This design was run with a modified .lib file in place of the original IHP SG13G2 PDK's. Gate delays, capacitances and power were changed (see the excerpt below), so these are not the results of the original IHP SG13G2. The PDK's .lef, .gds and wire RC files are unchanged.

File: config.mk
export PLATFORM = ihp-sg13g2
export DESIGN_NAME = blackjack_main
export DESIGN_NICKNAME = d
export VERILOG_FILES = /design/src/rtl/blackjack_main.sv
export SDC_FILE = /design/constraint.sdc
export NUM_CORES = 1
export LEC_CHECK = 0
export BUFFER_PORTS_ARGS = -buffer_cell sg13g2_buf_2
export CAP_MARGIN = 20
export CORE_AREA = 20 20 194 197
export CTS_CLUSTER_SIZE = 6
export DETAILED_ROUTE_END_ITERATION = 16
export DIE_AREA = 0 0 214 217
export LIB_FILES = /design/modified/sg13g2_stdcell_typ_1p20V_25C.lib
export PLACE_DENSITY_LB_ADDON = 0.3
export SYNTH_ARGS = -nofsm -noshare
export SYNTH_HDL_FRONTEND = slang
export SYNTH_SLANG_ARGS = --single-unit
File: constraint.sdc
create_clock -name CLOCK_50 -period 4.3 [get_ports CLOCK_50]
set_input_delay 0.215 -clock CLOCK_50 [delete_from_list [all_inputs] [get_ports CLOCK_50]]
set_output_delay 0.215 -clock CLOCK_50 [all_outputs]
set_load 0.05 [all_outputs]
File: src/rtl/blackjack_main.sv
// Single-player Blackjack for the DE2-115: button conditioning, LFSR card source,
// shuffle/deal/player/dealer/result sequencer, seven-segment totals and outcome LEDs.
module blackjack_main #(
  parameter logic [19:0] SIM_DEBOUNCE_TIMER = 20'd1_000_000,
  parameter logic [26:0] SIM_GAME_TIMER     = 27'd50_000_000
) (
  input  logic        CLOCK_50,
  input  logic [3:0]  KEY,
  output logic [17:0] LEDR,
  output logic [6:0]  HEX0,
  output logic [6:0]  HEX1,
  output logic [6:0]  HEX4,
  output logic [6:0]  HEX5
);

  typedef enum logic [3:0] {
    SHUFFLE = 4'd0, DEAL_P1 = 4'd1, DEAL_D1 = 4'd2, DEAL_P2 = 4'd3,
    DEAL_D2 = 4'd4, PLAYER  = 4'd5, DEALER  = 4'd6, RESULT  = 4'd7
  } state_t;

  typedef struct packed {
    state_t      state;
    logic [26:0] timer;
    logic [4:0]  p_hard;
    logic        p_ace;
    logic [4:0]  d_hard;
    logic        d_ace;
    logic [3:0]  d_first;
    logic        hit_pend;
    logic        p_bust;
    logic        d_bust;
    logic        p_win;
    logic        d_win;
    logic        push;
  } game_t;

  function automatic logic [4:0] add_card(input logic [4:0] hard, input logic [3:0] val);
    logic [5:0] sum;
    sum = {1'b0, hard} + {2'b00, val};
    return (sum > 6'd31) ? 5'd31 : sum[4:0];
  endfunction

  function automatic logic [4:0] hand_total(input logic [4:0] hard, input logic ace);
    return (ace && hard <= 5'd11) ? hard + 5'd10 : hard;
  endfunction

  function automatic logic [6:0] seg7(input logic [3:0] d);
    case (d)
      4'd0: return 7'h40;
      4'd1: return 7'h79;
      4'd2: return 7'h24;
      4'd3: return 7'h30;
      4'd4: return 7'h19;
      4'd5: return 7'h12;
      4'd6: return 7'h02;
      4'd7: return 7'h78;
      4'd8: return 7'h00;
      4'd9: return 7'h10;
      default: return 7'h7F;
    endcase
  endfunction

  // Returns {tens, units} segment patterns; a zero tens digit is blanked.
  function automatic logic [13:0] show(input logic [4:0] v);
    logic [3:0] tens;
    logic [3:0] units;
    if (v >= 5'd30) begin
      tens = 4'd3; units = 4'(v - 5'd30);
    end else if (v >= 5'd20) begin
      tens = 4'd2; units = 4'(v - 5'd20);
    end else if (v >= 5'd10) begin
      tens = 4'd1; units = 4'(v - 5'd10);
    end else begin
      tens = 4'd0; units = v[3:0];
    end
    return {(tens == 4'd0) ? 7'h7F : seg7(tens), seg7(units)};
  endfunction

  logic        rst_meta;
  logic        rst;
  logic [1:0]  btn_meta;
  logic [1:0]  btn_sync;
  logic [1:0]  btn_level;
  logic [1:0]  btn_level_q;
  logic [19:0] btn_cnt [2];
  logic        hit_press;
  logic        stay_press;
  logic [15:0] lfsr;
  logic [3:0]  rank;
  logic [3:0]  card_val;
  logic        card_ok;
  game_t       g;
  game_t       g_n;
  logic [4:0]  p_total;
  logic [4:0]  d_total;
  logic [4:0]  d_shown;
  logic        p_over;
  logic        d_over;
  logic        timer_done;
  logic        unused_key;

  assign unused_key = KEY[3];

  // NOTE: sequential state always uses <= so every flop samples pre-edge values.
  always_ff @(posedge CLOCK_50) begin
    rst_meta <= ~KEY[0];
    rst      <= rst_meta;
  end

  // Index 0 = hit (KEY[1]), index 1 = stay (KEY[2]); levels idle high.
  always_ff @(posedge CLOCK_50) begin
    if (rst) begin
      btn_meta    <= 2'b11;
      btn_sync    <= 2'b11;
      btn_level   <= 2'b11;
      btn_level_q <= 2'b11;
      btn_cnt     <= '{default: '0};
    end else begin
      btn_meta    <= KEY[2:1];
      btn_sync    <= btn_meta;
      btn_level_q <= btn_level;
      for (int i = 0; i < 2; i++) begin
        if (btn_sync[i] == btn_level[i]) begin
          btn_cnt[i] <= '0;
        end else if (btn_cnt[i] == SIM_DEBOUNCE_TIMER - 20'd2) begin
          btn_level[i] <= btn_sync[i];
          btn_cnt[i]   <= '0;
        end else begin
          btn_cnt[i] <= btn_cnt[i] + 20'd1;
        end
      end
    end
  end

  assign {stay_press, hit_press} = btn_level_q & ~btn_level;

  always_ff @(posedge CLOCK_50) begin
    if (rst) lfsr <= 16'hACE1;
    else     lfsr <= {lfsr[14:0], lfsr[15] ^ lfsr[13] ^ lfsr[12] ^ lfsr[10]};
  end

  assign rank     = lfsr[3:0];
  assign card_ok  = (rank != 4'd0) && (rank <= 4'd13);
  assign card_val = (rank > 4'd10) ? 4'd10 : rank;

  assign p_total    = hand_total(g.p_hard, g.p_ace);
  assign d_total    = hand_total(g.d_hard, g.d_ace);
  assign p_over     = p_total > 5'd21;
  assign d_over     = d_total > 5'd21;
  assign timer_done = g.timer == SIM_GAME_TIMER;

  always_ff @(posedge CLOCK_50) begin
    if (rst) g <= '0;
    else     g <= g_n;
  end

  always_comb begin
    // NOTE: g_n starts as g so every path assigns every field and no latch is inferred.
    g_n = g;
    case (g.state)
      SHUFFLE, DEAL_P1, DEAL_D1, DEAL_P2, DEAL_D2: begin
        if (!timer_done) begin
          g_n.timer = g.timer + 27'd1;
        end else if (card_ok) begin
          g_n.timer = '0;
          case (g.state)
            SHUFFLE: g_n.state = DEAL_P1;
            DEAL_P1, DEAL_P2: begin
              g_n.p_hard = add_card(g.p_hard, card_val);
              g_n.p_ace  = g.p_ace | (card_val == 4'd1);
              g_n.state  = (g.state == DEAL_P1) ? DEAL_D1 : DEAL_D2;
            end
            default: begin
              g_n.d_hard = add_card(g.d_hard, card_val);
              g_n.d_ace  = g.d_ace | (card_val == 4'd1);
              if (g.state == DEAL_D1) begin
                g_n.d_first = card_val;
                g_n.state   = DEAL_P2;
              end else begin
                g_n.state = PLAYER;
              end
            end
          endcase
        end
      end
      PLAYER: begin
        if (p_over) begin
          g_n.state = RESULT;
        end else if (p_total == 5'd21) begin
          g_n.state = DEALER;
        end else if (hit_press || g.hit_pend) begin
          // A hit landing on a rejected rank waits here for the next valid draw.
          g_n.hit_pend = !card_ok;
          if (card_ok) begin
            g_n.p_hard = add_card(g.p_hard, card_val);
            g_n.p_ace  = g.p_ace | (card_val == 4'd1);
          end
        end else if (stay_press) begin
          g_n.state = DEALER;
        end
      end
      DEALER: begin
        if (!timer_done) begin
          g_n.timer = g.timer + 27'd1;
        end else if (d_total >= 5'd17) begin
          g_n.state = RESULT;
        end else if (card_ok) begin
          g_n.d_hard = add_card(g.d_hard, card_val);
          g_n.d_ace  = g.d_ace | (card_val == 4'd1);
          g_n.timer  = '0;
        end
      end
      RESULT: if (hit_press) g_n = '0;
      default: g_n = '0;
    endcase

    if (g_n.state == RESULT && g.state != RESULT) begin
      g_n.p_bust = p_over;
      g_n.d_bust = d_over;
      g_n.p_win  = !p_over && (d_over || p_total > d_total);
      g_n.d_win  = p_over || (!d_over && d_total > p_total);
      g_n.push   = !p_over && !d_over && (p_total == d_total);
    end
  end

  // The hole card stays hidden until the dealer starts playing.
  assign d_shown = (g.state == DEAL_D2 || g.state == PLAYER)
                 ? hand_total({1'b0, g.d_first}, g.d_first == 4'd1) : d_total;

  assign {HEX1, HEX0} = show(p_total);
  assign {HEX5, HEX4} = show(d_shown);
  assign LEDR = {g.state, 9'd0, g.d_bust, g.p_bust, g.push, g.d_win, g.p_win};

endmodule

File: ihp-sg13g2_excerpts/config.mk
# From ihp-sg13g2/config.mk (excerpt)
# The design's config.mk overrides what is set with ?=.
export DONT_USE_CELLS += \
sg13g2_lgcp_1 \
sg13g2_sighold \
sg13g2_slgcp_1 \
sg13g2_dfrbp_2
export IO_PLACER_V ?= Metal2
export IO_PLACER_H ?= Metal3
export CORE_MARGIN ?= 17.5
export PLACE_DENSITY ?= 0.65
export MIN_ROUTING_LAYER    ?= Metal2
export MAX_ROUTING_LAYER    ?= Metal5
File: ihp-sg13g2_excerpts/tech.lef
# From ihp-sg13g2/lef/sg13g2_tech.lef (excerpt)
LAYER Metal1
  TYPE ROUTING ;
  DIRECTION HORIZONTAL ;
  PITCH 0.42 ;
  WIDTH 0.16 ;
END Metal1
LAYER Metal2
  TYPE ROUTING ;
  DIRECTION VERTICAL ;
  PITCH 0.48 ;
  WIDTH 0.20 ;
END Metal2
LAYER Metal3
  TYPE ROUTING ;
  DIRECTION HORIZONTAL ;
  PITCH 0.42 ;
  WIDTH 0.20 ;
END Metal3
LAYER Metal4
  TYPE ROUTING ;
  DIRECTION VERTICAL ;
  PITCH 0.48 ;
  WIDTH 0.20 ;
END Metal4
LAYER Metal5
  TYPE ROUTING ;
  DIRECTION HORIZONTAL ;
  PITCH 0.42 ;
  WIDTH 0.20 ;
END Metal5
# From ihp-sg13g2/lef/sg13g2_stdcell.lef (excerpt)
SITE CoreSite
  CLASS CORE ;
  SIZE 0.48 BY 3.78 ;
END CoreSite
File: ihp-sg13g2_excerpts/setRC.tcl
# From ihp-sg13g2/setRC.tcl (excerpt)
# kohm/um and pF/um, for estimates until the routed wires are extracted.
set_layer_rc -layer Metal2 -resistance 2.53519E-03 -capacitance 1.69121E-04
set_layer_rc -layer Metal3 -resistance 1.54329E-03 -capacitance 1.82832E-04
set_layer_rc -layer Metal4 -resistance 6.31424E-04 -capacitance 1.66454E-04
set_layer_rc -layer Metal5 -resistance 6.84051E-04 -capacitance 8.57431E-05
set_wire_rc -signal -resistance 2.07259E-03 -capacitance 1.73072E-04
set_wire_rc -clock -resistance 2.48603E-03 -capacitance 1.44812E-04
File: ihp-sg13g2_excerpts/modified/cells.lib
/* modified .lib: these are not the original PDK's values */
/* An excerpt, not the whole library; the values are the modified ones that the flow read. Cells:
   for some kinds of gate, the type with the most instances after synthesis (run 1). It also covers
   part of the worst setup path after layout (run 1). Delay tables are given for some arcs of that
   path, cut to the rows and columns near its slews and loads. Of an arc's conditions, only those
   that set its delay on the path are kept. The other tables are samples, cut to their first index
   points. Everything else is left out. */
/* /design/modified/sg13g2_stdcell_typ_1p20V_25C.lib (modified) */
library (sg13g2_stdcell_typ_1p20V_25C) {
  delay_model : table_lookup;
  capacitive_load_unit (1,pf);
  leakage_power_unit : "1pW";
  time_unit : "1ns";
  voltage_unit : "1V";
  nom_voltage : 1.2;
  power_lut_template (POWER_7x7ds1) {
    variable_1 : input_transition_time;
    variable_2 : total_output_net_capacitance;
  }
  lu_table_template (TIMING_DELAY_7x7ds1) {
    variable_1 : input_net_transition;
    variable_2 : total_output_net_capacitance;
  }
  power_lut_template (passive_POWER_7x1ds1) {
    variable_1 : input_transition_time;
  }
  cell (sg13g2_a21oi_1) {
    area : 9.072;
    cell_leakage_power : 64.1071;
    pin (Y) {
      direction : "output";
      function : "!((A1*A2)+B1)";
      max_capacitance : 0.3;
    }
    pin (A1) {
      direction : "input";
      capacitance : 0.00412907;
      rise_capacitance : 0.00409071;
      fall_capacitance : 0.00416743;
    }
    pin (A2) {
      direction : "input";
      capacitance : 0.0041778;
      rise_capacitance : 0.00424127;
      fall_capacitance : 0.00411433;
    }
    pin (B1) {
      direction : "input";
      capacitance : 0.00394326;
      rise_capacitance : 0.00403986;
      fall_capacitance : 0.00384667;
    }
  }
  cell (sg13g2_a22oi_1) {
    area : 10.8486;
    pin (Y) {
      direction : "output";
      function : "!((A1*A2)+(B1*B2))";
      max_capacitance : 0.3;
      timing () {
        related_pin : "A1";
        timing_sense : negative_unate;
        timing_type : combinational;
        when : "(A2 * B1)";
        cell_fall (TIMING_DELAY_7x7ds1) {
          index_1 ("0.174, 0.3294, 0.6408");
          index_2 ("0.001, 0.0234, 0.039");
          values ( \
            "0.083926, 0.190634, 0.249662", \
            "0.108893, 0.242571, 0.311122", \
            "0.143774, 0.320478, 0.406434" \
          );
        }
      }
    }
    pin (A1) {
      direction : "input";
      capacitance : 0.00425195;
      rise_capacitance : 0.00422038;
      fall_capacitance : 0.00428351;
    }
    pin (A2) {
      direction : "input";
      capacitance : 0.0042411;
      rise_capacitance : 0.00431147;
      fall_capacitance : 0.00417073;
    }
    pin (B1) {
      direction : "input";
      capacitance : 0.00416188;
      rise_capacitance : 0.00434982;
      fall_capacitance : 0.00397396;
    }
    pin (B2) {
      direction : "input";
      capacitance : 0.00413108;
      rise_capacitance : 0.00421794;
      fall_capacitance : 0.00404424;
    }
  }
  cell (sg13g2_and2_1) {
    area : 9.072;
    cell_leakage_power : 119.721;
    pin (X) {
      direction : "output";
      function : "(A*B)";
      max_capacitance : 0.3;
    }
    pin (A) {
      direction : "input";
      capacitance : 0.00246628;
      rise_capacitance : 0.00246804;
      fall_capacitance : 0.00246452;
    }
    pin (B) {
      direction : "input";
      capacitance : 0.00246004;
      rise_capacitance : 0.00251181;
      fall_capacitance : 0.00240826;
    }
  }
  cell (sg13g2_and3_1) {
    area : 12.7008;
    pin (X) {
      direction : "output";
      function : "(A*B*C)";
      max_capacitance : 0.3;
      timing () {
        related_pin : "C";
        timing_sense : positive_unate;
        timing_type : combinational;
        cell_fall (TIMING_DELAY_7x7ds1) {
          index_1 ("0.0966, 0.174, 0.3294");
          index_2 ("0.001, 0.0234, 0.039");
          values ( \
            "0.143105, 0.22211, 0.26932", \
            "0.177784, 0.258616, 0.305935", \
            "0.2287, 0.313892, 0.361232" \
          );
        }
      }
    }
    pin (A) {
      direction : "input";
      capacitance : 0.00245965;
      rise_capacitance : 0.00245274;
      fall_capacitance : 0.00246655;
    }
    pin (B) {
      direction : "input";
      capacitance : 0.00243898;
      rise_capacitance : 0.00247983;
      fall_capacitance : 0.00239812;
    }
    pin (C) {
      direction : "input";
      capacitance : 0.00244681;
      rise_capacitance : 0.00249931;
      fall_capacitance : 0.0023943;
    }
  }
  cell (sg13g2_buf_1) {
    area : 7.2576;
    cell_leakage_power : 68.3965;
    pin (X) {
      direction : "output";
      function : "A";
      max_capacitance : 0.3;
      timing () {
        related_pin : "A";
        timing_sense : positive_unate;
        timing_type : combinational;
        cell_rise (TIMING_DELAY_7x7ds1) {
          index_1 ("0.0966, 0.174");
          index_2 ("0.001, 0.0234, 0.039");
          values ( \
            "0.116164, 0.208919, 0.270025", \
            "0.145303, 0.239091, 0.30008" \
          );
        }
      }
    }
    pin (A) {
      direction : "input";
      capacitance : 0.00305558;
      rise_capacitance : 0.00309519;
      fall_capacitance : 0.00301597;
    }
  }
  cell (sg13g2_dfrbpq_1) {
    area : 48.9888;
    cell_leakage_power : 428.833;
    pin (Q) {
      direction : "output";
      function : "IQ";
      max_capacitance : 0.3;
      timing () {
        related_pin : "CLK";
        timing_sense : non_unate;
        timing_type : rising_edge;
        cell_rise (TIMING_DELAY_7x7ds1) {
          index_1 ("0.0186, 0.0966, 0.174");
          index_2 ("0.0234, 0.039, 0.0648");
          values ( \
            "0.252574, 0.301954, 0.383886", \
            "0.29606, 0.345573, 0.427096", \
            "0.325185, 0.374685, 0.456196" \
          );
        }
      }
    }
    pin (CLK) {
      direction : "input";
      capacitance : 0.00337901;
      rise_capacitance : 0.00362261;
      fall_capacitance : 0.00309481;
      internal_power () {
        rise_power (passive_POWER_7x1ds1) {
          index_1 ("0.0186, 0.0966, 0.174");
          values ( \
            "0.0114887, 0.0110869, 0.0111144" \
          );
        }
      }
    }
    pin (D) {
      direction : "input";
      capacitance : 0.00173194;
      rise_capacitance : 0.00171963;
      fall_capacitance : 0.00174426;
    }
    pin (RESET_B) {
      direction : "input";
      capacitance : 0.00620573;
      rise_capacitance : 0.00621784;
      fall_capacitance : 0.00619562;
    }
    ff (IQ,IQN) {
      clear : "RESET_B'";
      clocked_on : "CLK";
      next_state : "D";
    }
  }
  cell (sg13g2_inv_1) {
    area : 5.4432;
    cell_leakage_power : 39.692;
    pin (Y) {
      direction : "output";
      function : "!(A)";
      max_capacitance : 0.3;
      timing () {
        related_pin : "A";
        timing_sense : negative_unate;
        timing_type : combinational;
        cell_rise (TIMING_DELAY_7x7ds1) {
          index_1 ("0.0186, 0.0966, 0.174");
          index_2 ("0.001, 0.0234, 0.039");
          values ( \
            "0.0238551, 0.0984804, 0.148639", \
            "0.0462067, 0.14776, 0.199917", \
            "0.0573728, 0.186795, 0.245035" \
          );
        }
      }
    }
    pin (A) {
      direction : "input";
      capacitance : 0.00318287;
      rise_capacitance : 0.00324031;
      fall_capacitance : 0.00312544;
    }
  }
  cell (sg13g2_mux2_1) {
    area : 18.144;
    cell_leakage_power : 100.999;
    pin (X) {
      direction : "output";
      function : "(!S*A0)+(S*A1)";
      max_capacitance : 0.3;
      timing () {
        related_pin : "A0";
        timing_sense : positive_unate;
        timing_type : combinational;
        cell_rise (TIMING_DELAY_7x7ds1) {
          index_1 ("0.0186, 0.0966");
          index_2 ("0.001, 0.0234");
          values ( \
            "0.0738744, 0.139909", \
            "0.107082, 0.173428" \
          );
        }
      }
    }
    pin (A0) {
      direction : "input";
      capacitance : 0.00342008;
      rise_capacitance : 0.0034723;
      fall_capacitance : 0.00336784;
    }
    pin (A1) {
      direction : "input";
      capacitance : 0.00354807;
      rise_capacitance : 0.00360009;
      fall_capacitance : 0.00349605;
    }
    pin (S) {
      direction : "input";
      capacitance : 0.00621188;
      rise_capacitance : 0.00626881;
      fall_capacitance : 0.00615496;
    }
  }
  cell (sg13g2_nand2_1) {
    area : 7.2576;
    cell_leakage_power : 49.5598;
    pin (Y) {
      direction : "output";
      function : "!(A*B)";
      max_capacitance : 0.3;
      timing () {
        related_pin : "A";
        timing_sense : negative_unate;
        timing_type : combinational;
        cell_rise (TIMING_DELAY_7x7ds1) {
          index_1 ("0.0186, 0.0966");
          index_2 ("0.0234, 0.039");
          values ( \
            "0.132028, 0.197746", \
            "0.19686, 0.264922" \
          );
        }
      }
    }
    pin (A) {
      direction : "input";
      capacitance : 0.00323224;
      rise_capacitance : 0.00327896;
      fall_capacitance : 0.00318553;
    }
    pin (B) {
      direction : "input";
      capacitance : 0.00333549;
      rise_capacitance : 0.00346755;
      fall_capacitance : 0.00320342;
    }
  }
  cell (sg13g2_nor2_1) {
    area : 7.2576;
    cell_leakage_power : 51.4126;
    pin (Y) {
      direction : "output";
      function : "!(A+B)";
      max_capacitance : 0.3;
      timing () {
        related_pin : "A";
        timing_sense : negative_unate;
        timing_type : combinational;
        cell_rise (TIMING_DELAY_7x7ds1) {
          index_1 ("0.0186, 0.0966");
          index_2 ("0.001, 0.0234");
          values ( \
            "0.0406895, 0.167729", \
            "0.0636423, 0.197919" \
          );
        }
      }
      internal_power () {
        related_pin : "B";
        rise_power (POWER_7x7ds1) {
          index_1 ("0.0186, 0.0966, 0.174");
          index_2 ("0.001, 0.0234, 0.039");
          values ( \
            "0.00225438, 0.00267604, 0.00267857", \
            "0.00217019, 0.00242041, 0.00245625", \
            "0.00232571, 0.00239808, 0.0024173" \
          );
        }
      }
    }
    pin (A) {
      direction : "input";
      capacitance : 0.0035576;
      rise_capacitance : 0.00352425;
      fall_capacitance : 0.00359094;
    }
    pin (B) {
      direction : "input";
      capacitance : 0.0034153;
      rise_capacitance : 0.00350154;
      fall_capacitance : 0.00332905;
    }
  }
  cell (sg13g2_o21ai_1) {
    area : 9.072;
    cell_leakage_power : 50.656;
    pin (Y) {
      direction : "output";
      function : "!((A1+A2)*B1)";
      max_capacitance : 0.3;
      timing () {
        related_pin : "A2";
        timing_sense : negative_unate;
        timing_type : combinational;
        cell_rise (TIMING_DELAY_7x7ds1) {
          index_1 ("0.0186, 0.0966");
          index_2 ("0.039, 0.0648, 0.108");
          values ( \
            "0.398195, 0.616363, 0.980622", \
            "0.442451, 0.660763, 1.02586" \
          );
        }
      }
      internal_power () {
        related_pin : "B1";
        rise_power (POWER_7x7ds1) {
          index_1 ("0.0186, 0.0966");
          index_2 ("0.001, 0.0234");
          values ( \
            "0.0021922, 0.00285698", \
            "0.00199367, 0.00255146" \
          );
        }
      }
    }
    pin (A1) {
      direction : "input";
      capacitance : 0.00401214;
      rise_capacitance : 0.00412237;
      fall_capacitance : 0.00390191;
    }
    pin (A2) {
      direction : "input";
      capacitance : 0.00397531;
      rise_capacitance : 0.00419777;
      fall_capacitance : 0.00375286;
    }
    pin (B1) {
      direction : "input";
      capacitance : 0.00381946;
      rise_capacitance : 0.00392655;
      fall_capacitance : 0.00371237;
    }
  }
  cell (sg13g2_or2_1) {
    area : 9.072;
    cell_leakage_power : 74.6817;
    pin (X) {
      direction : "output";
      function : "(A+B)";
      max_capacitance : 0.3;
    }
    pin (A) {
      direction : "input";
      capacitance : 0.00293781;
      rise_capacitance : 0.00292657;
      fall_capacitance : 0.00294905;
    }
    pin (B) {
      direction : "input";
      capacitance : 0.00273357;
      rise_capacitance : 0.00279526;
      fall_capacitance : 0.00267187;
    }
  }
  cell (sg13g2_or3_1) {
    area : 12.7008;
    pin (X) {
      direction : "output";
      function : "(A+B+C)";
      max_capacitance : 0.3;
      timing () {
        related_pin : "C";
        timing_sense : positive_unate;
        timing_type : combinational;
        cell_fall (TIMING_DELAY_7x7ds1) {
          index_1 ("0.0186, 0.0966");
          index_2 ("0.001, 0.0234");
          values ( \
            "0.121651, 0.202349", \
            "0.152609, 0.23401" \
          );
        }
      }
    }
    pin (A) {
      direction : "input";
      capacitance : 0.00308713;
      rise_capacitance : 0.00309972;
      fall_capacitance : 0.00307456;
    }
    pin (B) {
      direction : "input";
      capacitance : 0.00300788;
      rise_capacitance : 0.00305161;
      fall_capacitance : 0.00296415;
    }
    pin (C) {
      direction : "input";
      capacitance : 0.00285967;
      rise_capacitance : 0.00297427;
      fall_capacitance : 0.00274507;
    }
  }
  cell (sg13g2_tiehi) {
    area : 7.2576;
    cell_leakage_power : 31.3557;
    pin (L_HI) {
      direction : "output";
      function : "1";
    }
  }
  cell (sg13g2_xnor2_1) {
    area : 14.5152;
    cell_leakage_power : 157.761;
    pin (Y) {
      direction : "output";
      function : "!(A^B)";
      max_capacitance : 0.3;
      timing () {
        related_pin : "B";
        timing_sense : positive_unate;
        timing_type : combinational;
        when : "A";
        cell_rise (TIMING_DELAY_7x7ds1) {
          index_1 ("0.3294, 0.6408");
          index_2 ("0.001, 0.0234");
          values ( \
            "0.194346, 0.28615", \
            "0.248099, 0.348479" \
          );
        }
      }
    }
    pin (A) {
      direction : "input";
      capacitance : 0.00680237;
      rise_capacitance : 0.00684253;
      fall_capacitance : 0.00676221;
    }
    pin (B) {
      direction : "input";
      capacitance : 0.00615686;
      rise_capacitance : 0.00618263;
      fall_capacitance : 0.00613108;
    }
  }
}
Results with the modified .lib:
# Yosys cells after proc, flatten, opt, wreduce, memory -nomap -nowiden
# Memory sizes are Yosys's and may differ from the RTL's.
# Index checks and enable logic that the tools add are counted.
[word_totals] ff_bits=119 rom_bits=448 inputBits=5 word_cells=204 mem_count=4
[classes] addsub=14 order_cmp=18 n_eq_ne=36 muxes=59 n_bitwise=14 reduce_logical=36
[memory_table] memory="(name not given)" words=16 width=7 read_ports=1 rd_clocked_by_memory_dff=0 write_ports=0 line_no="48" text="case (d)"
[memory_table] memory="(name not given)" words=16 width=7 read_ports=1 rd_clocked_by_memory_dff=0 write_ports=0 line_no="48"
[memory_table] memory="(name not given)" words=16 width=7 read_ports=1 rd_clocked_by_memory_dff=0 write_ports=0 line_no="48"
[memory_table] memory="(name not given)" words=16 width=7 read_ports=1 rd_clocked_by_memory_dff=0 write_ports=0 line_no="48"
[ops] cell="27-bit two-way mux" count=4
[ops] cell="27-bit case mux with 4 select lines" count=1
[ops] cell="4-bit two-way mux" count=15
[ops] cell="53-bit two-way mux" count=1
[ops] cell="6-bit two-way mux" count=8
[ops] cell="6-bit case mux with 4 select lines" count=2
[ops] cell="47-bit two-way mux" count=1
[ops] cell="20-bit by 1-bit adder with 20-bit output, second input constant" count=2
[ops] cell="20-bit == test, second input constant" count=2
[ops] cell="5-bit two-way mux" count=7
[ops] cell="27-bit by 1-bit adder with 27-bit output, second input constant" count=1
[ops] cell="27-bit by 26-bit == test with 1-bit output, second input constant" count=1
[ops] cell="5-bit greater-or-equal comparator, second input constant" count=5
[ops] cell="2-bit != test, second input constant" count=12
[ops] cell="4-bit by 3-bit == test with 1-bit output, second input constant" count=5
[ops] cell="16-bit two-way mux" count=1
[ops] cell="4-bit case mux with 4 select lines" count=1
[ops] cell="4-bit subtractor, second input constant" count=4
[ops] cell="7-bit two-way mux" count=2
[ops] cell="5-bit by 4-bit adder with 6-bit output" count=2
[ops] cell="4-bit by 1-bit == test with 1-bit output, second input constant" count=3
[ops] cell="6-bit by 5-bit > comparator with 1-bit output, second input constant" count=2
[ops] cell="4-bit logical NOT" count=3
[ops] cell="3-bit != test, second input constant" count=4
[ops] cell="other kinds (42)" count=88

# Logic depth before layout (Yosys ltp)
# Gate-level depths: netlist (run 1).
[logic_depth] word_depth=13 mapped_depth=12 depth_no_buf=8

# Worst setup path after synthesis (run 1)
# OpenSTA, ideal clock, no wires.
[synth_path] kind="register to output" startpoint="register g[10] (netlist bit)" endpoint="output HEX4[6]" arrival_ns=2.265 required_ns=4.085 path_slack_ns=1.820 path_stages_with_launch=12 cell_sequence="dfrbpq_1 > nor2b_1 > buf_2 > and3_1 > buf_1 > or3_1 > nand2_1 > mux2_1 > a22oi_1 > buf_2 > nand2_1 > o21ai_1"
[synth_between] elab_chain_len=8 word_cells_on_any_way=13 classes_between="3 x add/sub; 3 x order compare; 5 x mux; 1 x reduce/logical; 1 x memory"
[synth_lines] item="start: declaration" line_no="92" text="game_t g;"
[synth_lines] item="start signal: assignment" line_no="154" text="else g <= g_n;"
[synth_lines] item="1-bit logical AND (*)" line_no="44" text="return (ace && hard <= 5'd11) ? hard + 5'd10 : hard;"
[synth_lines] item="5-bit two-way mux (*)" line_no="44"
[synth_lines] item="5-bit two-way mux (*)" line_no="228" text="? hand_total({1'b0, g.d_first}, g.d_first == 4'd1) : d_total;"
[synth_lines] item="4-bit subtractor or 5-bit by 4-bit greater-or-equal comparator with 1-bit output (tied branches)" line_no="72, 71"
[synth_lines] item="4-bit two-way mux" line_no="71" text="end else if (v >= 5'd10) begin"
[synth_lines] item="4-bit two-way mux" line_no="69" text="end else if (v >= 5'd20) begin"
[synth_lines] item="4-bit two-way mux (*)" line_no="67" text="if (v >= 5'd30) begin"
[synth_lines] item="memory read 16 x 7 bit (*)"
[synth_lines] item="end: declaration" line_no="12" text="output logic [6:0] HEX4,"
# Mark *: on every way between the ends. The rest lies on a longest branch, timed or not.

# Worst setup path in the final report (run 1)
[layout_path] startpoint="register g[13] (netlist bit)" endpoint="output HEX4[0]"
[layout_between] elab_chain_len=9 word_cells_on_any_way=15 classes_between="4 x add/sub; 4 x order compare; 5 x mux; 1 x reduce/logical; 1 x memory"
[layout_lines] item="5-bit by 4-bit <= comparator with 1-bit output" line_no="44"
[layout_lines] item="1-bit logical AND" line_no="44"
[layout_lines] item="5-bit two-way mux (*)" line_no="44"
[layout_lines] item="5-bit two-way mux (*)" line_no="228"
[layout_lines] item="4-bit subtractor or 5-bit by 4-bit greater-or-equal comparator with 1-bit output (tied branches)" line_no="72, 71"
[layout_lines] item="4-bit two-way mux" line_no="71"
[layout_lines] item="4-bit two-way mux" line_no="69"
[layout_lines] item="4-bit two-way mux (*)" line_no="67"
[layout_lines] item="memory read 16 x 7 bit (*)"
# Marks and branches as above.

# Cells and area after synthesis (run 1), for the excerpt's cell types
[synth_cell_usage] cell_type="nor2_1" count=125 total_area_um2=907.2
[synth_cell_usage] cell_type="dfrbpq_1" count=118 total_area_um2=5780.7
[synth_cell_usage] cell_type="nand2_1" count=78 total_area_um2=566.1
[synth_cell_usage] cell_type="buf_1" count=71 total_area_um2=515.3
[synth_cell_usage] cell_type="o21ai_1" count=67 total_area_um2=607.8
[synth_cell_usage] cell_type="a21oi_1" count=50 total_area_um2=453.6
[synth_cell_usage] cell_type="inv_1" count=42 total_area_um2=228.6
[synth_cell_usage] cell_type="xnor2_1" count=41 total_area_um2=595.1
[synth_cell_usage] cell_type="and2_1" count=29 total_area_um2=263.1
[synth_cell_usage] cell_type="or2_1" count=20 total_area_um2=181.4
[synth_cell_usage] cell_type="mux2_1" count=16 total_area_um2=290.3
[synth_cell_usage] cell_type="a22oi_1" count=11 total_area_um2=119.3
[synth_cell_usage] cell_type="and3_1" count=5 total_area_um2=63.5
[synth_cell_usage] cell_type="or3_1" count=5 total_area_um2=63.5
[synth_cell_usage] cell_type="tiehi" count=1 total_area_um2=7.3
[synth_cell_usage] cell_type="other types (21)" count=239 total_area_um2=2723.4
[synth_cell_usage] cell_type="total" count=918 total_area_um2=13366.3

# Worst setup path after layout (run 1), arc by arc
# Extracted parasitics: loads include the wires, and delays are computed at the effective capacitance, not at the whole load.
[layout_path_start] kind="register to output" launch_clock_arrival_ns=0.6129
[layout_path_arcs] cell_type="dfrbpq_1" pins="CLK -> Q" edges="rise -> rise" input_wire_delay_ns=0.0000 in_slew_ns=0.0342 fanout=7 load_cap_pF=0.0331 cell_delay_ns=0.2916
[layout_path_arcs] cell_type="buf_1" pins="A -> X" edges="rise -> rise" input_wire_delay_ns=0.0006 in_slew_ns=0.1591 fanout=7 load_cap_pF=0.0315 cell_delay_ns=0.2648
[layout_path_arcs] cell_type="nand2_1" pins="A -> Y" edges="rise -> fall" input_wire_delay_ns=0.0004 in_slew_ns=0.1885 fanout=3 load_cap_pF=0.0132 cell_delay_ns=0.2176
[layout_path_arcs] cell_type="and3_1" pins="C -> X" edges="fall -> fall" input_wire_delay_ns=0.0001 in_slew_ns=0.1714 fanout=4 load_cap_pF=0.0194 cell_delay_ns=0.2427
[layout_path_arcs] cell_type="or3_1" pins="C -> X" edges="fall -> fall" input_wire_delay_ns=0.0001 in_slew_ns=0.0961 fanout=2 load_cap_pF=0.0092 cell_delay_ns=0.1821
[layout_path_arcs] cell_type="nand2_1" pins="A -> Y" edges="fall -> rise" input_wire_delay_ns=0.0000 in_slew_ns=0.0569 fanout=5 load_cap_pF=0.0332 cell_delay_ns=0.2055
[layout_path_arcs] cell_type="a22oi_1" pins="A1 -> Y" edges="rise -> fall" input_wire_delay_ns=0.0002 in_slew_ns=0.2221 fanout=1 load_cap_pF=0.0056 cell_delay_ns=0.1154
[layout_path_arcs] cell_type="o21ai_1" pins="A2 -> Y" edges="fall -> rise" input_wire_delay_ns=0.0001 in_slew_ns=0.0792 fanout=8 load_cap_pF=0.0444 cell_delay_ns=0.4776
[layout_path_arcs] cell_type="xnor2_1" pins="B -> Y" edges="rise -> rise" input_wire_delay_ns=0.0004 in_slew_ns=0.5606 fanout=1 load_cap_pF=0.0030 cell_delay_ns=0.2432
[layout_path_arcs] cell_type="and2_1" pins="B -> X" edges="rise -> rise" input_wire_delay_ns=0.0000 in_slew_ns=0.1720 fanout=1 load_cap_pF=0.0043 cell_delay_ns=0.1766
[layout_path_arcs] cell_type="buf_2" pins="A -> X" edges="rise -> rise" input_wire_delay_ns=0.0000 in_slew_ns=0.0476 fanout=1 load_cap_pF=0.0537 cell_delay_ns=0.2097
[layout_capture] arrival_ns=3.2426 required_ns=4.0850 path_slack_ns=0.8424

Results with the modified .lib:
==> impl_metrics.csv, run 1 <==
group,metric,value,unit
floorplan,tap_cells,0,
yosys,netlist_area,0.0134,mm^2
sta,finalMaxSlewViolations,0,
setup_path,cp-startpoint,"g[13]",
final_layout,final-instance-count-excl-fill,1098,
floorplan,die_h,217,um
global_routing,grt_use_total,6.48,%
place,dp_cells,1036,
sta,rsz0062_at_grt,"no",
setup_path,worstPathArrival,3.24,ns
setup_path,crit_path_end_kind,"primary output",
drt,first_pass_iters,4,
yosys,synth_area_leader_cell,"dfrbpq_1",
yosys,synth.distinct_cells,36,
place,postPlaceCellArea,0.0142,mm^2
sta,min_period,3.46,ns
global_routing,grt_max_degree,17,
flow_run,cap_violations,0,
clocking,cts_buffers,49,
clocking,cts_tree,"done",
final_layout,stdcell_area,0.0159,mm^2
setup_path,crit_fanout,8,
place,gp_congestion,0.470,
worst_hold_path,hp-start,"rst_meta",
global_routing,grt_pass1_vias,6180,
yosys,synthesis.yosys.warnings,1,
sta,hold_viol,0,
sta,setup_viol,0,
pwr,leakage,555,nW
floorplan,fp.dieW,214,um
drt,via_per_inst,5.58,
clocking,postCtsSetupRepairBufs,0,
final_layout,area_delta_synth_final,18.6,%
global_routing,antenna_found_initial,0,
sta,fin_crit_sh,80.4,%
clocking,insertion_delay,0.62,ns
floorplan,die_area,0.0464,mm^2
floorplan,start_util,44.2,%
sta,fin_skew,0.0132,ns
sta,max_slew.worst_pin.slew,0.591,ns
place,dp.final_hpwl,16600,um
drt,num_vias,6128,
setup_path,reg2reg_from,"g[21]",
yosys,synth-seq-cells,118,
final_layout,final_net_count,1095,
clocking,clkTransAtPathRegs,0.03,ns
worst_hold_path,hold_class,"reg2reg",
global_routing,grt_pass1_wl,36300,um
floorplan,rows,46,
global_routing,grt_overflow_total,0,
yosys,synth.avg_cell_area,14.6,um^2
sta,setup_tns,0,ns
pwr,ir_drop,0.00229,V
pwr,power_density,223,mW/mm^2
drt,drt_iter0_drc,207,
sta,fmax,289,MHz
yosys,yosysTopAreaCellShare,43.2,%
floorplan,core_area,0.0302,mm^2
clocking,cts_num_sinks,118,
drt,wire_per_inst,20.1,um
drt,ant_nets,0,
place,numPortBuffers,37,
final_layout,drive_gt1_share,9.20,%
setup_path,cp.required,4.09,ns
yosys,ys_seq_area_share,43.2,%
sta,relSlewSlack,76.4,%
sta,drv_fanout,1,
final_layout,antenna_cells,0,
yosys,yosys-top-cells-area,"dfrbpq_1 (43%), nor2_1 (6.8%), o21ai_1 (4.5%)",
run_status,status,"finished with violations",
setup_path,critPathKind,"reg2out",
final_layout,fillerInstances,1744,
clocking,htreeDepth,5,
drt,drc,0,
run_status,violations,"fanout limit",
setup_path,startpoint_type,"register",
yosys,syn_inst,918,
clocking,cts_buffer_depth,3,
drt,finalWirelength,22100,um
floorplan,ioPinCount,51,
clocking,cts_root_buf,"buf_8",
[metrics by stage]
stage	setup WS, ns	hold slack (ns)	utilization [%]	power, mW
4_1_cts	0.889	0.225	52.5	3.57
2_1_floorplan	1.82	0.211	-	1.63
5_1_grt	0.627	0.235	52.5	3.64
3_3_place_gp	1.58	0.214	47.0	1.64
6_report	0.842	0.226	52.5	3.54
3_5_place_dp	1.55	0.214	47.0	1.64
[sequential cells by signal, indices dropped and copies added, names as in the netlist]
register / flops
btn_meta: 2
rst_meta: 1
rst: 1
LEDR: 8
btn_level: 2
btn_level_q: 2
lfsr: 16
g: 44
btn_cnt: 40
btn_sync: 2
[kinds of logic after synthesis]
logic type	share of synthesized area (%)
simple gates	27.2
compound gates	11.2
buf+inv	7.22
flops	43.2
xor+xnor	8.90
mux	2.17
other cells	0.109
[power breakdown]
part / total (mW) / switching (mW) / internal (mW)
sequential: 1.55 / 0.00732 / 1.54
clock: 1.91 / 0.519 / 1.39
combinational: 0.0790 / 0.0581 / 0.0209
[final cells by class]
class | instances | area, um^2 | area share [%]
Multi-Input combinational cell | 665 | 6610 | 41.7
Sequential cell | 118 | 5780 | 36.5
Clock buffer | 59 | 1590 | 10.1
Tie cell | 130 | 943 | 5.95
Timing Repair Buffer | 84 | 704 | 4.44
Inverter | 42 | 229 | 1.44
[Yosys cell counts]
cell type and instances:
a21o_1 12, or4_1 4, buf_1 71, nand2b_1 17, mux2_1 16, or2_1 20, a21oi_1 50, nor2_1 125
nor3_1 26, a22oi_1 11, a21oi_2 1, nor4_1 10, and4_1 7, inv_1 42, and4_2 1, nand2_1 78
buf_2 16, a221oi_1 10, tiehi 1, buf_8 2, and2_1 29, xnor2_1 41, nand4_1 24, o21ai_1 67
nand3_1 32, or3_1 5, dfrbpq_1 118, tielo 1, nor2b_1 20, nand2b_2 1, buf_4 2, nor4_2 1
xor2_1 41, nor3_2 1, nand3b_1 10, and3_1 5
[routing by layer]
layer   up-vias  routed length (um)  track usage (%)
Metal1     3366                   -                -
Metal2     2674               11900             16.4
Metal3       85                9640             10.1
Metal4        3                 495                0
Metal5        -                  27                0
[layout by cell type (no fill, tap or decap), drive strengths merged, types with 4 or more instances in the layout]
cell type and count:
and3 5, nand2b 18, and4 8, nor3 27, and2 29, nand3b 10
nor2b 20, nor2 125, inv 42, mux2 16, buf 140, nand3 32
nor4 11, xor2 41, xnor2 41, or4 4, nand4 24, or3 5
nand2 78, a21oi 51, a221oi 10, o21ai 67, a21o 12, a22oi 11
dfrbpq 118, tielo 10, or2 20, tiehi 120
[worst max-delay path, cell delays in order (launching register included)]
cell      delay (ns)
dfrbpq_1        0.29
buf_1           0.26
nand2_1         0.22
and3_1          0.24
or3_1           0.18
nand2_1         0.21
a22oi_1         0.12
o21ai_1         0.48
xnor2_1         0.24
and2_1          0.18
buf_2           0.21
[repair_timing]
action / CTS / global route
endpoints found under the hold margin: 3 / 0
hold buffers: 3 / 0
gates resized for setup: 0 / 0
[final timing paths]
path / cells after the start / slack [ns] / end
max: 10 / 0.84 / HEX4[0]
min: 0 / 0.23 / rst
max reg2reg: 10 / 1.56 / LEDR[3]
min reg2reg: 0 / 0.23 / rst
Note: power is estimated with default switching activity, not from simulation.
==> run 2, diff against run 1 <==
- clock period: 4.3 -> 2.8 ns (I/O delays scaled with it)
Results with the modified .lib:
==> impl_metrics.csv, run 2 (synthesis gave the netlist of run 1 again) <==
group,metric,value,unit
run_status,status,"finished with violations",
run_status,violations,"fanout limit",
final_layout,final_common_cell,"nor2_1",
drt,num_vias,6356,
setup_path,crit_path_end_kind,"primary output",
clocking,cts_root_buf,"buf_8",
drt,wire_per_inst,20.2,um
setup_path,worstPathArrival,2.60,ns
sta,max_slew.worst_pin.slew,0.474,ns
global_routing,grt_max_degree,17,
drt,finalWirelength,23000,um
worst_hold_path,hold_class,"in2reg",
final_layout,fillerInstances,1715,
worst_hold_path,hold_depth,3,
setup_path,reg2reg_depth,8,
drt,metal4_length,691,um
setup_path,critPathKind,"reg2out",
final_layout,regMostFlops,"g",
floorplan,die_area,0.0464,mm^2
global_routing,grt_pass1_wl,36600,um
final_layout,utilization,54.0,%
flow_run,cap_violations,0,
sta,drv_fanout,1,
setup_path,path_common_cell,"o21ai_1",
floorplan,die_h,217,um
sta,rsz0062_at_grt,"yes",
drt,drc,0,
final_layout,drive_gt1_share,11.9,%
sta,setup_viol,0,
global_routing,grt_overflow_total,0,
place,numPortBuffers,37,
sta,fmax,365,MHz
global_routing,grt_use_total,6.55,%
place,dp_slack,0.229,ns
floorplan,rows,46,
clocking,cts_tree,"done",
global_routing,grt_pass1_vias,6253,
clocking,clkTransAtPathRegs,0.04,ns
setup_path,crit_fanout,7,
floorplan,core_area,0.0302,mm^2
sta,fin_skew,0.00792,ns
sta,finalMaxSlewViolations,0,
pwr,power_density,334,mW/mm^2
drt,metal3_length,9830,um
floorplan,tap_cells,0,
drt,wl_metal2,12500,um
clocking,htreeDepth,5,
final_layout,antenna_cells,0,
pwr,leakage,544,nW
final_layout,largest_reg_flops,44,
sta,min_period,2.74,ns
final_layout,area_delta_synth_final,22.2,%
place,gp_congestion,0.470,
setup_path,startpoint_type,"register",
final_layout,final_cell_mix,"nor2_1 (122), tiehi (120), dfrbpq_1 (114)",
setup_path,crit_slowest_cell,"dfrbpq_2",
setup_path,path_cells,"nand3b_1, mux2_2, o21ai_1, buf_1, nor2_1, a22oi_1, o21ai_1, buf_2, buf_2, o21ai_1, buf_4",
drt,first_pass_iters,5,
final_layout,reg_top3,"g: 44 flops, btn_cnt: 40 flops, lfsr: 16 flops",
sta,relSlewSlack,81.1,%
place,dp.final_hpwl,16900,um
drt,top_layer_used,"Metal4",
drt,ant_nets,0,
global_routing,antenna_found_initial,0,
sta,hold_viol,0,
clocking,cts_buffer_depth,3,
clocking,cts_buffers,49,
setup_path,cp.required,2.66,ns
final_layout,final_net_count,1138,
sta,fin_ws,0.0572,ns
clocking,cts_num_sinks,118,
drt,via_per_inst,5.57,
floorplan,fp.dieW,214,um
floorplan,start_util,44.2,%
clocking,insertion_delay,0.62,ns
pwr,ir_drop,0.00677,V
drt,drt_iter0_drc,353,
floorplan,ioPinCount,51,
setup_path,slowest_delay,0.27,ns
sta,fin_crit_sh,98.0,%
-- run 2: changes by cell type in the layout (fill, tap and decap cells not counted), moves of 4 or more --
cell	previous run	this run
buf_4	0	4
nand2_2	0	5
dfrbpq_2	0	4
nand2_1	78	73
buf_2	47	53
dfrbpq_1	118	114
buf_1	44	74
-- run 2: worst paths after layout --
kind	from	to	slack [ns]
worst min register to register	rst_meta	rst	0.22
worst max register to register	g[34]	LEDR[1]	0.24
worst max-delay path	g[12]	HEX4[4]	0.06
worst min-delay path	KEY[0]	rst_meta	0.18
-- run 2: layer usage --
| metal | GRT usage (%) | up-vias |
|---|---|---|
| Metal1 | - | 3454 |
| Metal2 | 16.3 | 2762 |
| Metal3 | 10.5 | 140 |
| Metal4 | 0.0188 | 0 |
| Metal5 | 0 | - |
-- run 2: final cells by class --
type                            count  area [um^2]  share of cell area [%]
Multi-Input combinational cell    665         6660                    40.8
Sequential cell                   118         5790                    35.4
Clock buffer                       59         1590                    9.77
Timing Repair Buffer              127         1100                    6.77
Tie cell                          130          943                    5.78
Inverter                           42          236                    1.44
-- run 2: critical path: cells and delay by family (launching register included) --
kind,cells,cell delay (ns)
DFF,1,0.27
and+or+nand+nor,2,0.29
AOI/OAI and AO/OA,4,0.46
buffers and inverters,4,0.74
muxes,1,0.21
-- run 2: stage by stage --
step	setup TNS [ns]	cells	power, mW	instance area (um^2)	hold WS, ns
after floorplan	0	1046	2.51	14300	0.200
after global placement	0	1046	2.52	14300	0.216
after detailed placement	0	1046	2.52	14300	0.215
after CTS	0	1117	5.49	16000	0.163
after global routing	-0.417	1141	5.60	16300	0.171
final	0	1141	5.46	16300	0.184
-- run 2: report_power, final --
group          total, mW  internal (mW)  switching [mW]
combinational      0.122         0.0326          0.0890
clock               2.96           2.14           0.816
sequential          2.38           2.37          0.0122
total               5.46           4.54           0.917
-- run 2: timing repair --
item / in CTS / in global routing
setup endpoints to repair: 10 / 17
hold endpoints to repair: 3 / 0
pin swaps: 4 / 11
setup buffers: 9 / 24
resized for setup: 14 / 26
cloned: 0 / 0
hold buffers: 3 / 0
